`config.mk`:
```
export PLATFORM = ihp-sg13g2
export DESIGN_NAME = uart_tx_ctrl
export DESIGN_NICKNAME = d
export VERILOG_FILES = /design/src/rtl/uart_tx_ctrl.sv
export SDC_FILE = /design/constraint.sdc
export NUM_CORES = 1
export LEC_CHECK = 0
export BUFFER_PORTS_ARGS = -buffer_cell sg13g2_buf_2
export CAP_MARGIN = 20
export CORE_MARGIN = 20
export CORE_UTILIZATION = 47
export DETAILED_ROUTE_END_ITERATION = 8
export GPL_ROUTABILITY_DRIVEN = 1
export GPL_TIMING_DRIVEN = 0
export PLACE_DENSITY = 0.78
export SLEW_MARGIN = 20
export SYNTH_ARGS = -nofsm -noshare
export SYNTH_HDL_FRONTEND = slang
export SYNTH_SLANG_ARGS = --single-unit
```
`constraint.sdc`:
```
create_clock -name clk -period 2.41 [get_ports clk]
set_input_delay 0.241 -clock clk [delete_from_list [all_inputs] [get_ports clk]]
set_output_delay 0.241 -clock clk [all_outputs]
set_load 0.005 [all_outputs]
```
`src/rtl/uart_tx_ctrl.sv`:
```
// Memory-mapped 8N1 UART transmitter: CPU bytes go into a TX FIFO and are serialized on tx_o.
// STATUS exposes FIFO level and a sticky overflow flag so firmware can poll before writing.
module uart_tx_ctrl #(
    parameter int unsigned CLK_FREQ_HZ      = 50_000_000,
    parameter int unsigned BAUD             = 115_200,
    parameter int unsigned FIFO_DEPTH       = 16,
    parameter int unsigned IO_MEM_MAP_BIT   = 22,
    parameter int unsigned UART_MEM_MAP_BIT = 4,
    parameter bit          SIM_ECHO         = 1'b0
) (
    input  logic        clk,
    input  logic        rst,
    input  logic [31:0] mem_addr_i,
    input  logic        mem_rstrb_i,
    output logic [31:0] mem_rdata_o,
    input  logic [3:0]  mem_wmask_i,
    input  logic [31:0] mem_wdata_i,
    output logic        tx_o,
    output logic        tx_idle_o
);

    localparam int unsigned DIV = CLK_FREQ_HZ / BAUD;
    localparam int unsigned AW  = $clog2(FIFO_DEPTH);
    localparam int unsigned CW  = AW + 1;
    localparam int unsigned BW  = (DIV > 1) ? $clog2(DIV) : 1;

    typedef enum logic [1:0] {StIdle, StStart, StData, StStop} state_e;

    state_e          state_q, state_d;
    logic [BW-1:0]   baud_q, baud_d;
    logic [2:0]      bit_q, bit_d;
    logic [7:0]      shift_q, shift_d;
    logic            tx_q, tx_d;
    logic [7:0]      fifo_mem [FIFO_DEPTH];
    logic [AW-1:0]   wptr_q, rptr_q;
    logic [CW-1:0]   count_q, count_d;
    logic            ovf_q, ovf_d;
    logic [31:0]     rdata_q, rdata_d;

    logic sel, is_status, push, push_ok, push_drop, ovf_clr;
    logic full, empty, pop, bit_end;
    logic [7:0]  count8;
    logic [31:0] status;
    logic        unused_bits;

    assign sel       = mem_addr_i[IO_MEM_MAP_BIT] & mem_addr_i[UART_MEM_MAP_BIT];
    assign is_status = mem_addr_i[2];
    assign push      = sel & ~is_status & mem_wmask_i[0];
    assign full      = (count_q == CW'(FIFO_DEPTH));
    assign empty     = (count_q == '0);
    // Full is judged on the registered count, so a same-cycle pop cannot rescue a push.
    assign push_ok   = push & ~full;
    assign push_drop = push & full;
    assign ovf_clr   = sel & is_status & mem_wmask_i[0] & mem_wdata_i[3];
    assign bit_end   = (baud_q == BW'(DIV - 1));

    assign count8 = 8'(count_q);
    assign status = {16'h0000, count8, 4'h0, ovf_q, (state_q != StIdle), empty, full};

    assign unused_bits = ^{mem_addr_i, mem_wdata_i[31:8], mem_wmask_i[3:1]};

    always_comb begin
        state_d = state_q;
        baud_d  = baud_q;
        bit_d   = bit_q;
        shift_d = shift_q;
        pop     = 1'b0;
        if (state_q != StIdle) begin
            baud_d = bit_end ? '0 : baud_q + BW'(1);
        end
        unique case (state_q)
            StIdle: begin
                if (!empty) begin
                    pop     = 1'b1;
                    shift_d = fifo_mem[rptr_q];
                    baud_d  = '0;
                    state_d = StStart;
                end
            end
            StStart: begin
                if (bit_end) begin
                    bit_d   = '0;
                    state_d = StData;
                end
            end
            StData: begin
                if (bit_end) begin
                    shift_d = {1'b0, shift_q[7:1]};
                    bit_d   = bit_q + 3'd1;
                    if (bit_q == 3'd7) begin
                        state_d = StStop;
                    end
                end
            end
            StStop: begin
                if (bit_end) begin
                    if (!empty) begin
                        pop     = 1'b1;
                        shift_d = fifo_mem[rptr_q];
                        state_d = StStart;
                    end else begin
                        state_d = StIdle;
                    end
                end
            end
            default: state_d = StIdle;
        endcase
    end

    // Line level is registered from the next state to keep tx_o glitch-free.
    always_comb begin
        tx_d = 1'b1;
        unique case (state_d)
            StStart: tx_d = 1'b0;
            StData:  tx_d = shift_d[0];
            default: tx_d = 1'b1;
        endcase
    end

    always_comb begin
        count_d = count_q;
        unique case ({push_ok, pop})
            2'b10:   count_d = count_q + CW'(1);
            2'b01:   count_d = count_q - CW'(1);
            default: count_d = count_q;
        endcase
        ovf_d = ovf_q;
        if (push_drop) begin
            ovf_d = 1'b1;
        end else if (ovf_clr) begin
            ovf_d = 1'b0;
        end
        rdata_d = rdata_q;
        if (sel && mem_rstrb_i) begin
            rdata_d = is_status ? status : 32'h0;
        end
    end

    always_ff @(posedge clk) begin
        if (rst) begin
            state_q <= StIdle;
            baud_q  <= '0;
            bit_q   <= '0;
            shift_q <= '0;
            tx_q    <= 1'b1;
            wptr_q  <= '0;
            rptr_q  <= '0;
            count_q <= '0;
            ovf_q   <= 1'b0;
            rdata_q <= '0;
        end else begin
            state_q <= state_d;
            baud_q  <= baud_d;
            bit_q   <= bit_d;
            shift_q <= shift_d;
            tx_q    <= tx_d;
            count_q <= count_d;
            ovf_q   <= ovf_d;
            rdata_q <= rdata_d;
            if (push_ok) begin
                wptr_q <= wptr_q + AW'(1);
            end
            if (pop) begin
                rptr_q <= rptr_q + AW'(1);
            end
        end
    end

    always_ff @(posedge clk) begin
        if (push_ok) begin
            fifo_mem[wptr_q] <= mem_wdata_i[7:0];
        end
    end

    if (SIM_ECHO) begin : g_echo
        always_ff @(posedge clk) begin
            if (!rst && push_ok) begin
                $display("[%0t ps][UART]: %c", $time, mem_wdata_i[7:0]);
            end
        end
    end

    assign mem_rdata_o = rdata_q;
    assign tx_o        = tx_q;
    assign tx_idle_o   = empty && (state_q == StIdle);

endmodule

```
# --- Word level (Yosys, flattened, before mapping) ---
# Memories as Yosys holds them, arrays and structs flattened. A register that Yosys moved wholly into a read port is not among the register bits.
# Index checks and enable logic that the tools add are counted.
# W data, S select, Z words.
classes:
  add_sub_neg: 6
  n_eq_ne: 13
  muxes: 30
  n_bitwise: 10
  n_reduce_logical: 11
op_table:
  columns: ["cell", "count"]
  rows:
  - ["$mux W9", 4]
  - ["$mux W8", 3]
  - ["$pmux W8 S3", 1]
  - ["$mux W13", 1]
  - ["$mux W2", 5]
  - ["$pmux W5 S2", 1]
  - ["$add A9 B1 Y9 const B", 1]
  - ["$eq A9 B9 Y1 const B", 1]
  - ["$add A4 B1 Y4 const B", 2]
  - ["$and A1 B1 Y1", 8]
  - ["$eq A2 B2 Y1 const B", 4]
  - ["$mux W4", 2]
  - ["$pmux W2 S4", 1]
  - ["$reduce_bool A2 Y1", 4]
  - ["$mux W1", 7]
  - ["$eq A2 B1 Y1 const B", 3]
  - ["$mux W3", 2]
  - ["$ne A2 B2 Y1 const B", 3]
  - ["$pmux W3 S2", 1]
  - ["$reduce_and A3 Y1", 2]
  - ["$add A5 B1 Y5 const B", 1]
  - ["$eq A5 B5 Y1 const B", 1]
  - ["$logic_not A5 Y1", 1]
  - ["$sub A5 B1 Y5 const B", 1]
  - ["other kinds (7)", 10]
word_totals:
  register_bits: 69
  ram_bits: 128
  inputBits: 71
  output_inout_bits: 34
  memories: 1
mem_list:
  columns: ["memory", "depth", "width", "rd", "rd_ports_with_merged_regs", "write_ports", "line_no", "rtl"]
  rows:
  - ["fifo_mem", 16, 8, 1, 1, 1, "34", "logic [7:0] fifo_mem [FIFO_DEPTH];"]

# --- Depth between registers and ports, before layout ---
# Gate-level depths: netlist of run 1.
depth:
  word_depth: 6
  mapped_depth: 9

# --- Least setup slack after synthesis of run 1 ---
# Ideal clock, no wire load.
synth_path:
  kind: "register to register"
  startpoint: "register baud_q[0]"
  endpoint: "register count_q[2]"
  setup_time_ps: 118
  arrival_ps: 1116
  t_required_ps: 2292
  path_slack_ps: 1176
  path_stages_with_launch: 8
  period_less_slack_ps: 1234
  path_cell_list: "dfrbpq_1 > nor2b_1 > and4_1 > buf_4 > a21o_1 > buf_4 > mux2_1 > mux2_1"
synth_via:
  elab_chain_cells: 5
  word_cells_on_any_way: 7
synth_lines:
  columns: ["item", "line_no", "rtl"]
  rows:
  - ["from (decl)", "30", "logic [BW-1:0] baud_q, baud_d;"]
  - ["from (signal assigned)", "153", "baud_q <= baud_d;"]
  - ["$eq A9 B9 Y1 (*)", "55", "assign bit_end = (baud_q == BW'(DIV - 1));"]
  - ["$mux W1 (*)", "96", "if (bit_end) begin"]
  - ["$pmux W1 S2 (*)", "71", "unique case (state_q)"]
  - ["$eq A2 B1 Y1 or $eq A2 B2 Y1 (tied branches)", "122", "unique case ({push_ok, pop})"]
  - ["$pmux W5 S2 or $reduce_bool A2 Y1 (tied branches)", null, null]
  - ["to (signal assigned)", "157", "count_q <= count_d;"]
  - ["to (decl)", "36", "logic [CW-1:0] count_q, count_d;"]
# Mark *: on every way between the ends. The rest lies on a longest branch, timed or not.
# A chain may end at the register's enable or synchronous reset.

# --- Worst setup path after layout of run 1 ---
layout_path:
  startpoint: "register count_q[1]"
  endpoint: "output tx_idle_o"
layout_via:
  elab_chain_cells: 2
layout_lines:
  columns: ["item", "line_no", "rtl"]
  rows:
  - ["$logic_not A5 Y1", "50", "assign empty = (count_q == '0);"]
  - ["$logic_and A1 B1 Y1", "185", "assign tx_idle_o = empty && (state_q == StIdle);"]
  - ["to (decl)", "19", "output logic tx_idle_o"]
# Every way passes these cells.

==> results of run 1 <==
-- power breakdown --
| group | total, W | internal, W | switching [W] |
|---|---|---|---|
| registers | 0.00438 | 0.00431 | 0.0000773 |
| logic | 0.00132 | 0.000622 | 0.000703 |
| clock network | 0.00296 | 0.00199 | 0.000972 |
| total | 0.00867 | 0.00691 | 0.00175 |
-- layer usage --
layer / global-route usage / routed length (µm)
Metal4: 0.001628 / 1118
Metal2: 0.1991 / 16090
Metal3: 0.1253 / 13240
Metal5: 0 / 27
-- sequential cells by signal, indices dropped and copies added (netlist names), named ones only --
name,flops
shift_q,8
count_q,5
ovf_q,1
baud_q,9
tx_o,1
wptr_q,4
bit_q,3
mem_rdata_o,9
state_q,2
fifo_mem,128
rptr_q,4
-- per-stage QoR --
stage / cell area [µm²] / util
final: 19700 / 0.5845
after global routing: 19700 / 0.5845
after CTS: 19700 / 0.5845
after detailed placement: 18120 / 0.5376
after global placement: 17880 / 0.5305
after floorplan: 17740 / -
-- worst max-delay path: cells and delay by family (launching register included) --
family        cells  cell delay (ns)
buf+inv           6             0.79
flops             1             0.18
simple gates      3             0.41
-- cells in the mapped netlist, types with 3 or more instances --
master | number | area [µm²]
a22oi_1 | 18 | 195.3
mux2_1 | 134 | 2431
nor4_1 | 4 | 43.55
a21oi_1 | 30 | 272.2
nor4_2 | 3 | 65.32
and2_1 | 12 | 108.9
a221oi_1 | 9 | 130.6
nor2_1 | 36 | 261.3
mux4_1 | 33 | 1257
nand3b_1 | 5 | 63.50
buf_1 | 64 | 464.5
o21ai_1 | 30 | 272.2
nand4_1 | 17 | 185.1
buf_2 | 15 | 136.1
buf_4 | 22 | 319.3
nand3_1 | 28 | 254.0
nand2_1 | 46 | 333.8
and3_1 | 4 | 50.80
nor3_1 | 13 | 117.9
nand2b_1 | 4 | 36.29
or3_1 | 3 | 38.10
buf_8 | 4 | 94.35
inv_1 | 13 | 70.76
dfrbpq_1 | 178 | 8720
nor2b_1 | 18 | 163.3
-- path summary, 6_finish.rpt --
kind / start / to / slack [ns] / depth (start not counted)
hold reg to reg: mem_rdata_o[10] / mem_rdata_o[10] / 0.30 / 2
setup / recovery: count_q[1] / tx_idle_o / 0.41 / 9
setup reg to reg: register / shift_q[1] / 0.61 / 9
hold / removal: mem_addr_i[2] / ovf_q / 0.14 / 4
-- cell type report --
type,instances,area [µm²]
timing repair buffer,49,384.7
clock inverter,14,76.20
fill,1680,14000
multi-input combinational,462,6472
inverter,13,70.76
sequential,178,8720
clock buffer,49,1504
buffer,105,1014
tie,201,1459
-- logic make-up (layout without fill, tap and decap cells) --
| group | after synthesis | in the layout | share of synthesized area |
|---|---|---|---|
| and+or+nand+nor | 201 | 201 | 0.1113 |
| other | 2 | 201 | 0.0008910 |
| AOI/OAI and AO/OA | 90 | 90 | 0.05598 |
| muxes | 167 | 167 | 0.2264 |
| xor gates and xnor gates | 4 | 4 | 0.003564 |
| DFF | 178 | 178 | 0.5353 |
| buffers and inverters | 118 | 230 | 0.06660 |
==> run summary, run 1 <==
The flow ran to the end, but the final reports show violations. The final reports fail on fanout limit. The tools report the number of nets at the end of the flow as 1,130. The floorplan step set the die height to 226.2 µm. OpenSTA, run right after detailed placement, puts the worst setup slack at 0.6441 ns. TritonCTS built the clock tree. Averaged over all synthesized cells, the footprint is 21.44 µm². The min-delay analysis places its worst path in the category in -> reg. The count of state elements after synthesis is 178.

Summed over all layers, the global routing overflow is 0. The tools report the placer's final routability congestion estimate as 0.5119. The largest individual stage delay along the critical path comes from the cell dfrbpq_1. The final period utilization came out at 0.8288. The sequential cell area fraction in the yosys report was 0.5353.

The first global-routing pass estimated 46.80 mm of wire. The number of warnings reported in the yosys synthesis log was 1; the setup-violating endpoint count in the final report was 0. Latest clock arrival within the worst-skew pair: 0.37 ns. Initial standard-cell utilization of the core: 0.4834. After synthesis the cells add up to 16,290 µm².

Post-CTS repair changed the size of 0 cells. Area enclosed by the die boundary: 51,160 µm². For the number of max-fanout violations in the final report, the log shows 1. The most used flip-flop cell after synthesis is dfrbpq_1. The floorplan has 48 rows. STA classifies the critical path endpoint as an output pin. The critical path is of the reg -> out type. The tools report the worst slack on hold paths as 0.1425 ns. The root cell of the clock tree was buf_8. The measured slew at the worst slew-check pin was 0.4694 ns.

For the CTS sink count, the log shows 178. The finished layout holds 1,071 standard cells, fillers aside. The tool flagged a number of max-cap violations equal to 0.

Once detail routing completed, the nets flagged for antenna violations numbered 0. The analysis attributes to cell leakage a power of 1000 nW. The logs give 6.427 mV for the worst voltage drop across the vdd grid and 0.5007 GHz for the maximum frequency from static timing analysis.

The run gives 6,586 as the number of global-route vias before repair. The region available for standard cell placement spans 33,700 µm². The H-tree depth is 5.

In the routed design, unresolved DRC markers number 0. The run gives 21.41 mm as the post-DP HPWL. Clock-pin slew was measured on the worst setup and hold paths at 0.03 ns. At the worst endpoint, the arrival time is 1.76 ns. Final wirelength: 30.49 mm. The largest stage delay on the critical path is 0.18 ns, and the port buffer count is 16. Dividing the detail-routed wire length by the instance count gives 28.46 µm.

The design received a total of 0 well taps at floorplan. The worst slew margin relative to its limit came out at 0.8128. The logs give 0.07946 for the total routing resource utilization after global routing and 0.4126 ns for the final worst setup slack.

In this run the count of I/O pins placed on the die edge is 105. The top cell types in the final layout, fill and taps aside, are dfrbpq_1, tiehi, mux2_1. The tools report the endpoint required time on the critical path as 2.17 ns. The number of slew-limit violations in the final report came out at 0. The post-CTS setup repair buffer count was 0; the distinct cell type count after synthesis was 35. The worst setup path is launched from a register. The fraction of final layout cells with drive strength greater than 1 came out at 0.1074. Walking the worst path, the cells encountered are buf_8, nor4_2, buf_4, buf_1, nand2_2, nor2_1, buf_2, buf_1, buf_2.

The tools report the detailed router's first-iteration violation count as 280. The largest driver fanout on the critical path is 8, and the setup TNS is 0 ns. In this run, post-CTS hold repair placed 0 buffers. The die is 226.2 µm wide. Entering global routing, the biggest net connects 17 pins. The layout-stage area growth over the synthesis result is 20.93%, and the maximum number of buffers from clock root to sink is 3.

The number of vias after detailed routing is 6,361. The cell total after placement is 1,008, and the ratio of routed vias to standard cells is 5.939. 0 antenna diodes ended up in the layout.

The final count of hold timing violations came out at 0. For the finished layout, the period the worst path requires is 1.997 ns. The tools report the post-synthesis cell count as 760. The number of clock buffers added by TritonCTS is 49. Setup repair after global routing left no endpoint under its margin.

Power density relative to cell area: 440.0 nW/µm². The logs give 0.008459 ns for the final setup skew and 0 for the initial antenna violation count. The first detailed-routing pass ran for 4 iterations. The tools report the post-route total power as 0.008667 W.
Power figures use the tool's default switching activity.
==> run 2, diff against run 1 <==
--- a/config.mk
+++ b/config.mk
@@ -12,7 +12,7 @@
 export DETAILED_ROUTE_END_ITERATION = 8
 export GPL_ROUTABILITY_DRIVEN = 1
 export GPL_TIMING_DRIVEN = 0
-export PLACE_DENSITY = 0.78
+export PLACE_DENSITY = 0.81
 export SLEW_MARGIN = 20
 export SYNTH_ARGS = -nofsm -noshare
 export SYNTH_HDL_FRONTEND = slang
==> constraint.sdc (replaced) <==
create_clock -name clk -period 1.7 [get_ports clk]
set_input_delay 0.17 -clock clk [delete_from_list [all_inputs] [get_ports clk]]
set_output_delay 0.17 -clock clk [all_outputs]
set_load 0.005 [all_outputs]
==> run 2 against run 1 <==
- clock power rose by 42%
- critical path depth did not move
- combinational power rose by 46%
- critical path type unchanged
- largest cell class unchanged
- the flow still finishes with violations (fanout limit)
- hold slack got worse by 0.074 ns
- register-to-register slack got worse by 0.51 ns
- sequential power rose by 42%
- global-route usage fell by 0.064 points
- cell count barely moved
- routed wire length rose by 0.31%
- count of clock-buffer cells in the layout did not move
- die area did not move
==> run summary, run 2 (synthesized netlist as in run 1, its figures left out) <==
The run finished, with violations left. The final reports fail on fanout limit. The latest clock arrival within the worst-skew pair was 0.38 ns (about the same); the post-DP HPWL was 21.50 mm (+0.42%). The tools report the number of nets at the end of the flow as 1,131 (+0.088%). For the maximum frequency from static timing analysis, the log shows 0.6201 GHz.

The largest driver fanout on the critical path is 8 (unchanged), and the total routing resource utilization after global routing is 0.07882 (-0.0006402). The run gives 0 (unchanged) as the residual overflow from global routing. The fill cell total of the finished layout came out at 1,653 (-1.6%). Leaving out fill and tap cells, the most frequent cells in the layout are dfrbpq_1, tiehi, mux2_1. After layout, the minimum clock period comes to 1.613 ns. The number of optimization iterations in the first detailed-route pass was 5 (+1); the fraction of final layout cells with drive strength greater than 1 was 0.1194 (+0.01203).

The final wirelength was 30.58 mm (+0.31%). The count of pins on the block boundary is 105 (unchanged). The worst hold path stage count was 2 (-2).

The register bank with the most flops is fifo_mem. The logs give 18,120 µm² (unchanged) for the area of placed instances and 5 (unchanged) for the H-tree depth. The chip width is 226.2 µm (unchanged), and the initial standard-cell utilization of the core is 0.4834 (unchanged).

The placeable core area is 33,700 µm² (unchanged), and the number of max-fanout violations in the final report is 1 (unchanged). Relative to the synthesized area, the layout overhead comes to 21.20%. The setup TNS is 0 ns (unchanged), and the detailed router's first-iteration violation count is 316 (+13%). The worst setup path is of the reg -> out kind.

The die extent in y came out at 226.2 µm (unchanged). The final period utilization is 0.9486. The run gives 1.44 ns (-0.32 ns) as the critical path arrival. For the Metal3 track demand over resource in global routing, the log shows 0.1200 (-0.005274).

The ratio of routed vias to standard cells was 5.918 (-0.36%). Number of max-cap violations: 0 (unchanged). The run gives 0.01806 ns (+0.009598 ns) as the final setup skew. STA classifies the critical path endpoint as an output pin. The logs give 0.01233 W (+42%) for the post-route total power and 0.004369 (+0.002741) for the global routing Metal4 resource utilization. Number of flip-flops under the largest register name: 128 (unchanged). The tools report the endpoint required time on the critical path as 1.53 ns (-0.64 ns).

The clock-pin slew on the worst setup and hold paths was 0.03 ns (about the same). The root cell of the clock tree is buf_8. The final cell utilization of the core came out at 0.5859 (+0.001345). Global-route layer with the greatest usage: Metal2.

The port buffer count is 16 (unchanged). The wire length per cell after detailed routing is 28.53 µm (+0.22%). The tools report the antenna violation net count after detailed routing as 0 (unchanged). TritonCTS built the clock tree. Cts-stage hold buffer count: 0 (unchanged). Number of standard-cell rows in the floorplan: 48 (unchanged).

The initial antenna violation count is 0 (unchanged), and the final instance area is 19,750 µm² (+0.23%). The power density relative to cell area works out to 624.2 nW/µm² (+42%). Number of cells on the worst reg-to-reg path: 10 (+1). For the fraction of Metal2 tracks used by global routing, the log shows 0.2002 (+0.001114).

The worst hold path belongs to the class in -> reg. The first-pass GRT wire length came out at 46.35 mm (-0.96%). The CTS sink count came out at 178 (unchanged). The setup-violating endpoint count in the final report was 0 (unchanged). The measured slew at the worst slew-check pin was 0.4902 ns (+0.02080 ns); the tap cell count was 0 (unchanged). For the number of clock buffers inserted by TritonCTS, the log shows 49 (unchanged). Number of vias after detailed routing: 6,344 (-0.27%). The run gives 1004 nW (+0.43%) as the static leakage. The logs give 0 (unchanged) for the antenna cell count and 0 (unchanged) for the remaining routing DRC violations.

The worst slew margin relative to its limit came out at 0.8045 (-0.008297). The number of slew-limit violations in the final report was 0 (unchanged); the worst voltage drop across the vdd grid was 9.697 mV (+51%). STA classifies the critical path startpoint as a register. The final count of hold timing violations was 0 (unchanged); the number of global-route vias before repair was 6,475 (-1.7%). The area enclosed by the die boundary was 51,160 µm² (unchanged); the maximum number of buffers from clock root to sink was 3 (unchanged). The pin count of the biggest net entering global routing was 17 (unchanged); the final worst setup slack was 0.08733 ns (-0.3253 ns). The placer's final routability congestion estimate is 0.5147 (+0.55%), and the pre-CTS setup slack is -0.08096 ns (-0.7251 ns).
[run 2: metrics by stage]
step | hold WS, ns | instances
floorplan | 0.2722 | 959
global placement | 0.2822 | 975
detailed placement | 0.2883 | 1008
CTS | 0.04326 | 1072
global route | 0.02060 | 1072
finish | 0.06812 | 1072
[run 2: layer usage]
layer   vias up  share of wire  wire, µm
Metal1     3277              -         -
Metal2     2884           0.54     16440
Metal3      179           0.42     12980
Metal4        4          0.038      1148
Metal5        -        0.00069        21
[run 2: critical path, cell delays in order, from the launching register on]
cell and delay [ns]:
dfrbpq_1 0.18, buf_8 0.08, nor4_2 0.13, buf_4 0.13
buf_4 0.11, nand2_2 0.06, nor2_1 0.07, buf_2 0.11
buf_4 0.12, buf_2 0.08
[run 2: report_power, final]
| group | switching (W) | total, W | internal, W |
|---|---|---|---|
| logic | 0.00101 | 0.00193 | 0.000917 |
| registers | 0.000107 | 0.00621 | 0.00610 |
| clock network | 0.00137 | 0.00419 | 0.00282 |
[run 2: final timing paths]
check | startpoint | endpoint | slack (ns)
hold / removal | mem_wdata_i[2] | fifo_mem[7][2] | 0.07
setup reg to reg | baud_q[0] | shift_q[6] | 0.10
hold reg to reg | mem_rdata_o[2] | mem_rdata_o[2] | 0.29
setup / recovery | count_q[1] | tx_idle_o | 0.09
[run 2: cell type report]
class,instances,area (µm²),area share
Tie cell,201,1459,0.07388
Timing Repair Buffer,50,420.9,0.02132
Inverter,13,72.58,0.003675
Clock inverter,14,76.20,0.003859
Buffer,105,1014,0.05136
Multi-Input combinational cell,462,6479,0.3281
Sequential cell,178,8720,0.4416
Clock buffer,49,1504,0.07617
[run 2: what timing repair did]
action                                 4_1_cts  5_1_grt
endpoints found under the hold margin        0        0
setup buffers                                1        0
setup endpoints to repair                    9        9
resized for setup                            9        6
pin swaps                                    1        0
==> run 3, diff against run 2 <==
==> constraint.sdc (replaced) <==
create_clock -name clk -period 1.7 [get_ports clk]
set_input_delay 0.085 -clock clk [delete_from_list [all_inputs] [get_ports clk]]
set_output_delay 0.085 -clock clk [all_outputs]
set_load 0.005 [all_outputs]
==> run 3 against run 2 <==
- the flow still finishes with violations (fanout limit)
- utilization is 0.35 points higher
- critical endpoint is now shift_q[6]
- largest cell class unchanged
- non-clock buffer count is 8 higher
- highest routed layer unchanged
- routed wire length hardly changed
==> run summary, run 3 (synthesized netlist as in run 1, its figures left out) <==
The run finished, with violations left. Fraction of power consumed by the clock network: 0.340 (about the same). For the combinational power share, the log shows 0.155 (about the same). Startpoint of the most critical hold path: mem_wdata_i[3]. Critical path launch point type: a register.

Setup repair after global routing left no endpoint under its margin. The run gives 0.5147 (unchanged) as the placer's final routability congestion estimate. For the tap cell count, the log shows 0 (unchanged).

The wire length per cell after detailed routing works out to 28.32 µm (-0.71%). The maximum frequency from static timing analysis was 0.6282 GHz (+1.3%); the static leakage was 1000 nW (-0.39%). The power density relative to cell area came out at 620.2 nW/µm² (-0.64%).

The number of cells on the worst reg-to-reg path was 10 (unchanged); the critical path arrival was 1.84 ns (+0.40 ns). The number of global-route vias before repair was 6,514 (+0.60%); the number of flip-flops under the largest register name was 128 (unchanged). The run gives 0.02295 ns (+0.004892 ns) as the final setup skew.

The worst slew margin relative to its limit was 0.7942 (-0.01024); the endpoint required time on the critical path was 1.94 ns (+0.41 ns). The number of nets at the end of the flow came out at 1,139 (+0.71%). The startpoint of the worst-slack reg-to-reg timing path was baud_q[0]. The tools report the end of the worst register-to-register path as shift_q[6]. The min-delay analysis places its worst path in the category in -> reg. The largest driver fanout on the critical path is 8 (unchanged), and the total routing resource utilization after global routing is 0.07886 (about the same). Area of placed instances: 18,120 µm² (unchanged). The post-route total power was 0.01232 W (about the same); the worst hold path stage count was 2 (unchanged).

The tools report the critical path endpoint category as a register. The run gives 0.009830 W (about the same) as the internal power consumption. The final instance area came out at 19,860 µm² (+0.60%).

The logs give 1,641 (-0.73%) for the fill cell total of the finished layout and 11.27 mV (+16%) for the worst voltage drop across the vdd grid. The final reports fail on fanout limit. Register bank with the most flops: fifo_mem. The terminating pin of the worst hold path was fifo_mem[8][3]. The count of pins on the block boundary was 105 (unchanged).

The root cell of the clock tree is buf_8. The logs give 0 (unchanged) for the antenna cell count and 0 (unchanged) for the initial antenna violation count. The tools report the sequential share of power as 0.504 (about the same). The tools report the number of clock buffers inserted by TritonCTS as 49 (unchanged). The tools report the initial standard-cell utilization of the core as 0.4834 (unchanged). The run gives 178 (unchanged) as the CTS sink count. From synthesis to final layout, the design area changed by 21.93%. The number of slew-limit violations in the final report is 0 (unchanged), and the setup-violating endpoint count in the final report is 0 (unchanged). The tools report the number of standard-cell rows in the floorplan as 48 (unchanged).

The residual overflow from global routing was 0 (unchanged); the pre-CTS setup slack was -0.08096 ns (unchanged). The total net switching power is 0.002490 W (about the same), and the clock-pin slew on the worst setup and hold paths is 0.03 ns (about the same). The latest clock arrival within the worst-skew pair came out at 0.38 ns (about the same). The maximum number of buffers from clock root to sink is 3 (unchanged), and the area enclosed by the die boundary is 51,160 µm² (unchanged). The ratio of routed vias to standard cells came out at 5.891 (-0.46%). The run gives 320 (+1.3%) as the detailed router's first-iteration violation count. The antenna violation net count after detailed routing is 0 (unchanged), and the pin count of the biggest net entering global routing is 17 (unchanged).

The setup TNS was 0 ns (unchanged); the number of optimization iterations in the first detailed-route pass was 4 (-1). The logs give 5 (unchanged) for the H-tree depth and 0 (unchanged) for the remaining routing DRC violations. Type of the worst setup path: reg -> reg. Number of max-fanout violations in the final report: 1 (unchanged). In the layout the commonest cells are dfrbpq_1, tiehi, mux2_1. Final period demand of the worst path: 1.592 ns (-0.02086 ns). For the placeable core area, the log shows 33,700 µm² (unchanged). The measured slew at the worst slew-check pin came out at 0.5159 ns (+0.02568 ns). The net switching fraction of the power was 0.2021 (+0.0002452). The chip width is 226.2 µm (unchanged), and the first-pass GRT wire length is 46.43 mm (+0.17%). The tools report the number of vias after detailed routing as 6,362 (+0.28%). The fraction of final layout cells with drive strength greater than 1 came out at 0.1176 (-0.001810). The run gives 0.11 ns (about the same) as the setup slack of the worst register-to-register path. TritonCTS built the clock tree.

The run gives 21.50 mm (unchanged) as the post-DP HPWL. Final worst setup slack: 0.1082 ns (+0.02086 ns). The final wirelength was 30.59 mm (about the same).

Number of max-cap violations: 0 (unchanged). Final period utilization: 0.9364 (-0.01227). The port buffer count was 16 (unchanged); the die extent in y was 226.2 µm (unchanged). Final count of hold timing violations: 0 (unchanged).
[run 3: changes by cell type in the layout (fill, tap and decap cells not counted), sizes merged]
cell / delta
dlygate4sd3: +8
[run 3: worst max path at each step]
| stage | startpoint | to | slack [ns] | cells after the start |
|---|---|---|---|---|
| after floorplan | baud_q[0] | count_q[2] | 0.47 | 7 |
| after global placement | register | shift_q[2] | 0.30 | 7 |
| after detailed placement | register | shift_q[4] | -0.08 | 9 |
| after CTS | register | shift_q[6] | 0.004 | 8 |
| after global routing | baud_q[0] | shift_q[0] | 0.004 | 10 |
| final | baud_q[0] | shift_q[6] | 0.11 | 10 |
[run 3: what timing repair did]
| item | CTS | global route |
|---|---|---|
| endpoints found under the hold margin | 36 | 2 |
| gates resized for setup | 7 | 5 |
| setup buffers | 1 | 0 |
| endpoints found under the setup margin | 9 | 9 |
| pin swaps | 1 | 0 |
| hold buffers | 7 | 1 |
[run 3: routing by layer]
| metal | global-route usage | up-vias | share of wire | routed length [µm] |
|---|---|---|---|---|
| Metal5 | 0 | - | 0.000098 | 3 |
| Metal4 | 0.004369 | 4 | 0.049 | 1492 |
| Metal3 | 0.1201 | 182 | 0.43 | 13010 |
| Metal2 | 0.2003 | 2880 | 0.53 | 16090 |
| Metal1 | - | 3296 | - | - |
[run 3: critical path, stage by stage (launching register included)]
cell and delay (ns):
dfrbpq_1 0.23, nor2b_2 0.16, and4_1 0.18, buf_4 0.10, buf_2 0.13, a21o_1 0.13, buf_4 0.11, buf_8 0.08
buf_2 0.12, nand4_1 0.16, nand3_1 0.08
[run 3: layout make-up]
class,instances,area (µm²),share of cell area
clock inverters,14,76.20,0.003836
tie cells,201,1459,0.07344
multi-input cells,462,6479,0.3262
repair buffers,58,538.9,0.02713
plain buffers,105,1014,0.05106
clock buffers,49,1504,0.07572
flip-flops and latches,178,8720,0.4390
inverters,13,72.58,0.003654
[run 3: stage by stage]
step,instances,hold WS [ns],util
detailed placement,1008,0.2883,0.5376
floorplan,959,0.2401,-
global route,1080,0.01402,0.5894
CTS,1079,0.005011,0.5886
finish,1080,0.01932,0.5894
global placement,975,0.2822,0.5305
[run 3: power groups by stage]
stage / clock network (W) / logic (W) / registers, W
after floorplan: 0 / 0.00138 / 0.00623
after global placement: 0 / 0.00172 / 0.00625
after detailed placement: 0 / 0.00184 / 0.00626
after CTS: 0.00421 / 0.00188 / 0.00621
after global routing: 0.00440 / 0.00207 / 0.00623
final: 0.00419 / 0.00192 / 0.00621
